**config.mk**
```make
export PLATFORM = asap7
export DESIGN_NAME = countdown_ctrl
export DESIGN_NICKNAME = d
export VERILOG_FILES = /design/src/rtl/countdown_pkg.sv /design/src/rtl/down_cnt_core.sv /design/src/rtl/countdown_ctrl.sv
export SDC_FILE = /design/constraint.sdc
export NUM_CORES = 1
export LEC_CHECK = 0
export BUFFER_PORTS_ARGS = -buffer_cell BUFx2_ASAP7_75t_R
export CAP_MARGIN = 10
export CORE_ASPECT_RATIO = 0.8
export CORE_MARGIN = 3
export CORE_UTILIZATION = 50
export CORNER = TC
export CTS_CLUSTER_DIAMETER = 8
export DETAILED_ROUTE_END_ITERATION = 8
export PLACE_DENSITY = 0.78
export SYNTH_ARGS = -nofsm -noshare
export SYNTH_HDL_FRONTEND = slang
export SYNTH_SLANG_ARGS = --single-unit
export TNS_END_PERCENT = 20
```
**constraint.sdc**
```tcl
# times in ps, capacitances in fF
create_clock -name clk -period 470 [get_ports clk]
set_input_delay 47 -clock clk [delete_from_list [all_inputs] [get_ports clk]]
set_output_delay 47 -clock clk [all_outputs]
set_load 5 [all_outputs]
```
**src/rtl/countdown_pkg.sv**
```systemverilog
// Shared types and constants for the countdown controller.
package countdown_pkg;

  // Default width of the count and load value
  localparam int DW_DEFAULT = 8;

  // Controller states; the encoding is visible on state_o for debug
  typedef enum logic [1:0] {
    ST_IDLE = 2'd0,
    ST_RUN  = 2'd1,
    ST_HOLD = 2'd2,
    ST_DONE = 2'd3
  } state_t;

endpackage

```
**src/rtl/down_cnt_core.sv**
```systemverilog
// Loadable down counter that never wraps below zero.
// Priority: clr, then load, then dec.
module down_cnt_core #(
  parameter int DW = 8
) (
  input  logic          clk,
  input  logic          reset,
  input  logic          load,
  input  logic [DW-1:0] load_val,
  input  logic          dec,
  input  logic          clr,
  output logic [DW-1:0] count
);

  logic [DW-1:0] count_reg;

  // Counter register: clear, load or saturating decrement
  always_ff @(posedge clk or negedge reset) begin
    if (!reset) begin
      count_reg <= '0;
    end else if (clr) begin
      count_reg <= '0;
    end else if (load) begin
      count_reg <= load_val;
    end else if (dec && (count_reg != '0)) begin
      count_reg <= count_reg - DW'(1);
    end
  end

  assign count = count_reg;

endmodule

```
**src/rtl/countdown_ctrl.sv**
```systemverilog
// Countdown controller: IDLE/RUN/HOLD/DONE FSM with pause, abort and
// auto-reload. The count itself lives in down_cnt_core; this module owns
// the FSM and the reload register.
module countdown_ctrl
  import countdown_pkg::*;
#(
  parameter int DW = DW_DEFAULT
) (
  input  logic          clk,
  input  logic          reset,
  input  logic          start,
  input  logic [DW-1:0] load_val,
  input  logic          tick,
  input  logic          pause,
  input  logic          abort,
  input  logic          reload_en,
  output logic [DW-1:0] count,
  output logic          busy,
  output logic          done,
  output logic [1:0]    state_o
);

  state_t        state_reg;
  state_t        state_next;
  logic [DW-1:0] reload_reg;

  logic          cnt_load;
  logic          cnt_dec;
  logic          cnt_clr;
  logic [DW-1:0] cnt_load_val;
  logic          reload_capture;
  logic          count_le_one;
  logic          reload_nonzero;

  // A tick at count 1 (or the unreachable count 0) ends the run
  assign count_le_one   = (count <= DW'(1));
  assign reload_nonzero = (reload_reg != '0);

  down_cnt_core #(
    .DW(DW)
  ) u_core (
    .clk      (clk),
    .reset    (reset),
    .load     (cnt_load),
    .load_val (cnt_load_val),
    .dec      (cnt_dec),
    .clr      (cnt_clr),
    .count    (count)
  );

  // State register
  always_ff @(posedge clk or negedge reset) begin
    if (!reset) begin
      state_reg <= ST_IDLE;
    end else begin
      state_reg <= state_next;
    end
  end

  // Reload register: captures the start value whenever a start is honoured
  always_ff @(posedge clk or negedge reset) begin
    if (!reset) begin
      reload_reg <= '0;
    end else if (reload_capture) begin
      reload_reg <= load_val;
    end
  end

  // Next-state logic; abort beats pause beats tick
  always_comb begin
    state_next = state_reg;
    unique case (state_reg)
      ST_IDLE: begin
        if (start) begin
          state_next = (load_val != '0) ? ST_RUN : ST_DONE;
        end
      end
      ST_RUN: begin
        if (abort) begin
          state_next = ST_IDLE;
        end else if (pause) begin
          state_next = ST_HOLD;
        end else if (tick && count_le_one) begin
          state_next = ST_DONE;
        end
      end
      ST_HOLD: begin
        if (abort) begin
          state_next = ST_IDLE;
        end else if (!pause) begin
          state_next = ST_RUN;
        end
      end
      ST_DONE: begin
        if (!abort && reload_en && reload_nonzero) begin
          state_next = ST_RUN;
        end else begin
          state_next = ST_IDLE;
        end
      end
      default: state_next = ST_IDLE;
    endcase
  end

  // Output logic: counter controls, reload capture and status flags
  always_comb begin
    cnt_load       = 1'b0;
    cnt_dec        = 1'b0;
    cnt_clr        = 1'b0;
    cnt_load_val   = load_val;
    reload_capture = 1'b0;
    unique case (state_reg)
      ST_IDLE: begin
        if (start) begin
          cnt_load       = 1'b1;
          reload_capture = 1'b1;
        end
      end
      ST_RUN: begin
        if (abort) begin
          cnt_clr = 1'b1;
        end else if (!pause && tick) begin
          cnt_dec = 1'b1;
        end
      end
      ST_HOLD: begin
        // Ticks are dropped while holding and on the exit cycle
        if (abort) begin
          cnt_clr = 1'b1;
        end
      end
      ST_DONE: begin
        if (!abort && reload_en && reload_nonzero) begin
          cnt_load     = 1'b1;
          cnt_load_val = reload_reg;
        end
      end
      default: begin
        cnt_clr = 1'b1;
      end
    endcase
  end

  assign busy    = (state_reg != ST_IDLE);
  assign done    = (state_reg == ST_DONE);
  assign state_o = state_reg;

endmodule

```
==> results of run 1 <==
stage by stage:
stage | util, % | setup WS [ps] | std cells
final | 62.5 | 152 | 207
after global routing | 62.5 | 143 | 207
after CTS | 62.5 | 155 | 207
after detailed placement | 61.3 | 159 | 203
after global placement | 61.3 | 170 | 203
after floorplan | - | 214 | 145
final timing paths:
| kind | start | endpoint | cells after the start |
|---|---|---|---|
| worst max register to register | state_o[1] | u_core.count[0] | 5 |
| worst max-delay path | state_o[1] | u_core.count[0] | 5 |
| worst min register to register | reload_reg[1] | reload_reg[1] | 1 |
| worst min-delay path | reset | u_core.count[7] | 1 |
| max in group asynchronous | reset | reload_reg[3] | 1 |
| min in group clk | load_val[0] | reload_reg[0] | 2 |
cells in the final DEF, fill, tap and decap left out, types with 6 or more instances in the layout:
cell | synthesis | routed
OAI21x1 | 13 | 13
NOR2x1 | 6 | 6
NAND2x1 | 14 | 14
DFFASRHQNx1 | 18 | 18
XNOR2x2 | 6 | 6
INVx1 | 12 | 12
TIEHIx1 | 1 | 18
AO22x2 | 6 | 6
BUFx2 | 1 | 29
AO21x1 | 10 | 10
power by group through the flow:
| stage | sequential, mW | combinational (mW) | clock (mW) |
|---|---|---|---|
| after floorplan | 0.0943 | 0.171 | 0 |
| after global placement | 0.103 | 0.181 | 0 |
| after detailed placement | 0.105 | 0.182 | 0 |
| after CTS | 0.103 | 0.183 | 0.0282 |
| after global routing | 0.105 | 0.190 | 0.0296 |
| final | 0.103 | 0.182 | 0.0281 |
cell families after synthesis:
kind of cell	after synthesis	synth area share [%]
AND/OR/NAND/NOR	43	22.2
AO/OA/AOI/OAI	39	25.7
buffers and inverters	20	8.58
flip-flops	18	37.2
XOR/XNOR	7	6.12
other	1	0.238
synthesized netlist by cell type (2+ instances only):
library cell	number	area (um2)
AO21x1	10	0.875
AND4x2	5	0.583
AND2x2	2	0.175
DFFASRHQNx1	18	6.82
AO221x2	2	0.321
NAND2x1	14	1.22
BUFx6f	6	0.875
INVx1	12	0.525
AND3x1	4	0.350
XNOR2x2	6	0.962
AOI21x1	2	0.233
NOR2x1	6	0.525
OAI21x1	13	1.52
AO32x1	2	0.233
OR2x2	3	0.262
AO22x2	6	0.875
OR4x2	2	0.233
AND4x1	4	0.408
metal layers:
| layer | wire length (um) | global-route usage (%) |
|---|---|---|
| M3 | 175 | 6.22 |
| M7 | 0 | 0 |
| M4 | 61 | 2.32 |
| M5 | 27 | 1.57 |
| M2 | 138 | 6.44 |
| M6 | 0 | 0 |
worst reg2reg max path, delay by kind of cell, from the launching register on:
kind / cells / stage delay [ps]
compound gates: 3 / 135
flops: 1 / 101
simple gates: 2 / 64
layout make-up:
| type | instances | area (um2) |
|---|---|---|
| Tap cell | 38 | 1.11 |
| Inverter | 13 | 0.627 |
| Timing Repair Buffer | 27 | 1.98 |
| Tie cell | 18 | 0.787 |
| Fill cell | 215 | 13.0 |
| Sequential cell | 18 | 6.82 |
| Multi-Input combinational cell | 89 | 9.91 |
| Clock buffer | 4 | 0.394 |
==> run_results.csv, run 1 <==
group,metric,value,unit
yosys,syn_inst,128,
critical_path,worst-setup-path-type,"flop to flop",
critical_path,path_cells,"NOR2x1, AND3x2, AO221x1, AOI21x1, AO32x1",
yosys,synth-seq-cells,18,
route,viasPerCell,6.56,
clocking,cts_num_sinks,18,
critical_path,r2r_slack,152,ps
power_and_ir_drop,power.switching,138,uW
floorplanning,fp.dieH,11.4,um
clocking,htreeDepth,1,
floorplanning,floorplan.initialDensity,53.0,%
sta,tns,0,ps
yosys,synth_cell_types,29,
critical_path,start_kind,"flop",
route,drtIter0Drc,16,
sta,fin_skew,4.08,ps
critical_path,worstPathRequired,499,ps
sta,fmax,3.14,GHz
yosys,synth_area_per_cell,0.143,um2
power_and_ir_drop,ir_drop,3.38,mV
yosys,synth_area,18.4,um2
global_route,grt_pass1_vias,1307,
sta,finalSetupViolations,0,
critical_path,cp_top_family,"compound AO/OA/AOI/OAI gates",
power_and_ir_drop,p_clk_share,9.0,%
floorplanning,placementRows,19,
status,status,"complete, no violations",
route,drc,0,
route,final_antenna_net_count,0,
clocking,hold_buffers,0,
yosys,yosysWarnings,1,
clocking,clk_path_buf_depth,2,
critical_path,cp.buffers_inverters,0,
clocking,cts.repair.resized,0,
sta,fin_hold_ws,3.26,ps
power_and_ir_drop,power_frac_comb,58.0,%
clocking,tritoncts,"built",
clocking,clkSlewWorstSetupHoldPaths,32,ps
clocking,numCtsBuffers,3,
placement,place.port_buffers,26,
power_and_ir_drop,power,313,uW
power_and_ir_drop,p_leak,14.1,nW
clocking,root_buffer,"BUFx2",
cells_and_area,stdcell_area,21.6,um2
critical_path,critPathMaxFanout,11,
floorplanning,io_pins,27,
yosys,synth_ff_type,"DFFASRHQNx1",
sta,final_hold_viol_count,0,
cells_and_area,num_antenna_cells,0,
sta,slew_headroom,68.9,%
placement,place_area,21.2,um2
placement,place.gp.congestion,0.545,
route,dr.pass1.iters,4,
power_and_ir_drop,seqPwrFrac,33.0,%
floorplanning,die_w,12.8,um
sta,final_max_slew_viol_count,0,
sta,worst_slew_pin_slew,99.5,ps
critical_path,end_kind,"flop",
power_and_ir_drop,power.internal,175,uW
critical_path,crit_arrival,347,ps
critical_path,cpPeakStageDelay,101,ps
sta,fin_crit,318,ps
global_route,grt.total_usage,3.36,%
floorplanning,dieArea,146,um2
sta,timing.final.crit_share,67.7,%
power_and_ir_drop,p_per_area,14500,nW/um2
floorplanning,core,34.6,um2
yosys,ys_seq_area_share,37.2,%
cells_and_area,final_nets,185,
cells_and_area,syn_to_final_growth,17.9,%
critical_path,crit_path_top_delay_cell,"DFFASRHQNx1",
route,wl,402,um
clocking,clkLatencyLatePin,46,ps
global_route,grt_max_degree,21,
route,routedWlPerCell,1.94,um
sta,rsz0062_at_grt,"false",
route,dr_total_vias,1357,
clocking,cts_setup_buffers,0,
power_and_ir_drop,switching_share,44.1,%
cells_and_area,final_layout_size_suffix_gt1_share,36.7,%
global_route,grt_pass1_wl,643,um
yosys,ys_async_sr_fraction,100,%
global_route,grt_overflow,0,
flow_run,cap_violations,0,
placement,place_hpwl,345,um
hold_path,min_path_type,"input pin to async pin",
Power figures use the tool's default switching activity.
==> inputs of run 2 (changes only) <==
- PLACE_DENSITY: 0.78 -> 0.81
- clock period: 470 -> 255 ps (I/O delays scaled with it)
==> run 2 against run 1 <==
Design area is 11% higher. Combinational power is 140% higher. Total power rose by 110%. Clock-buffer cell count unchanged. Highest routed layer unchanged. Largest cell class unchanged. Fmax grew 26%.
==> run_results.csv, run 2 (same netlist as run 1, synthesis figures left out) <==
group,metric,value,unit
critical_path,crit_path_top_delay_cell,"DFFASRHQNx1",
floorplanning,die_w,12.8,um
critical_path,path_cells,"BUFx6f, INVx5, AND3x4, AO221x1, AOI21x1, AO32x1",
sta,tns,0,ps
sta,fin_hold_ws,1.40,ps
critical_path,cpPeakStageDelay,72,ps
status,status,"complete, no violations",
route,dr.pass1.iters,3,
sta,worst_slew_pin_slew,80.7,ps
sta,fin_crit,253,ps
sta,slew_headroom,74.8,%
cells_and_area,stdcell_area,24.1,um2
global_route,grt.total_usage,3.75,%
sta,final_hold_viol_count,0,
sta,fmax,3.96,GHz
placement,place_area,23.1,um2
route,drtIter0Drc,25,
floorplanning,core,34.6,um2
clocking,htreeDepth,1,
critical_path,end_kind,"flop",
cells_and_area,post-route-util,69.6,%
clocking,root_buffer,"BUFx2",
global_route,grt_pass1_wl,709,um
route,dr_total_vias,1502,
cells_and_area,final_layout_size_suffix_gt1_share,45.1,%
clocking,cts_num_sinks,18,
clocking,clk_path_buf_depth,2,
sta,fin_skew,3.84,ps
cells_and_area,final_common_cell,"BUFx2",
cells_and_area,final_cells,233,
placement,place_hpwl,388,um
floorplanning,dieArea,146,um2
clocking,tritoncts,"built",
cells_and_area,final_nets,211,
power_and_ir_drop,p_leak,17.6,nW
critical_path,start_kind,"flop",
placement,placed_cells,223,
power_and_ir_drop,ir_drop,6.86,mV
sta,final_max_slew_viol_count,0,
floorplanning,floorplan.initialDensity,53.0,%
placement,place.gp.congestion,0.570,
floorplanning,placementRows,19,
route,viasPerCell,6.45,
clocking,clkLatencyLatePin,47,ps
critical_path,worst-setup-path-type,"flop to flop",
cells_and_area,syn_to_final_growth,31.2,%
power_and_ir_drop,p_per_area,27100,nW/um2
global_route,grt_max_degree,19,
route,routedWlPerCell,1.95,um
critical_path,worstPathRequired,288,ps
route,wl,454,um
sta,rsz0062_at_grt,"true",
flow_run,cap_violations,0,
cells_and_area,num_antenna_cells,0,
clocking,numCtsBuffers,3,
critical_path,critPathMaxFanout,8,
critical_path,crit_arrival,286,ps
global_route,grt_overflow,0,
cells_and_area,final_cell_mix,"BUFx2 (32), BUFx3 (22), DFFASRHQNx1 (18), TIEHIx1 (18), NAND2x1 (14)",
global_route,grt_pass1_vias,1436,
sta,finalSetupViolations,0,
placement,place.port_buffers,26,
sta,timing.final.crit_share,99.1,%
route,drc,0,
clocking,clkSlewWorstSetupHoldPaths,33,ps
hold_path,min_path_type,"input pin to flop",
floorplanning,fp.dieH,11.4,um
route,final_antenna_net_count,0,
floorplanning,io_pins,27,
[run 2: cell count changes in the layout (fill, tap and decap cells not counted), sizes merged]
cell	delta
BUF	+26
[run 2: final timing paths]
check,startpoint,end,slack [ps],cells after the start
worst max-delay path,state_o[0],u_core.count[0],2,6
min in group asynchronous,reset,state_o[1],12,3
worst min-delay path,load_val[4],reload_reg[4],1,3
max in group asynchronous,reset,reload_reg[3],218,3
worst max register to register,state_o[0],u_core.count[0],2,6
worst min register to register,reload_reg[1],reload_reg[1],71,2
[run 2: cell type report]
class | count | area, um2
Timing Repair Buffer | 53 | 4.33
Fill cell | 181 | 10.5
Tap cell | 38 | 1.11
Multi-Input combinational cell | 89 | 10.0
Inverter | 13 | 0.627
Sequential cell | 18 | 6.82
Tie cell | 18 | 0.787
Clock buffer | 4 | 0.394
[run 2: through the flow]
stage	power [mW]	setup WS, ps
after floorplan	0.489	-0.997
after global placement	0.585	4.99
after detailed placement	0.593	-2.22
after CTS	0.649	1.43
after global routing	0.676	-4.74
final	0.654	2.26
[run 2: repair_timing]
| action | 4_1_cts | 5_1_grt |
|---|---|---|
| pin swaps | 0 | 9 |
| setup buffers | 1 | 2 |
| endpoints found under the setup margin | 5 | 9 |
| resized for setup | 0 | 1 |
| endpoints found under the hold margin | 19 | 0 |
| hold buffers | 3 | 0 |
[run 2: worst max-delay path: cells and delay by family (launching register included)]
family	cells	cell delay [ps]
AOI/OAI and AO/OA	3	99
and+or+nand+nor	1	30
buffers and inverters	2	37
DFF	1	72
[run 2: routing by layer]
metal | vias up | track usage [%] | wire, um
M7 | - | 0 | 0
M6 | 0 | 0 | 0
M5 | 0 | 1.41 | 25
M4 | 25 | 2.05 | 57
M3 | 98 | 7.37 | 222
M2 | 812 | 7.45 | 148
M1 | 567 | - | -
[run 2: report_power, final]
part	internal (mW)	total, mW	switching, mW
Sequential	0.129	0.157	0.0274
Combinational	0.226	0.444	0.219
Clock	0.0253	0.0527	0.0275
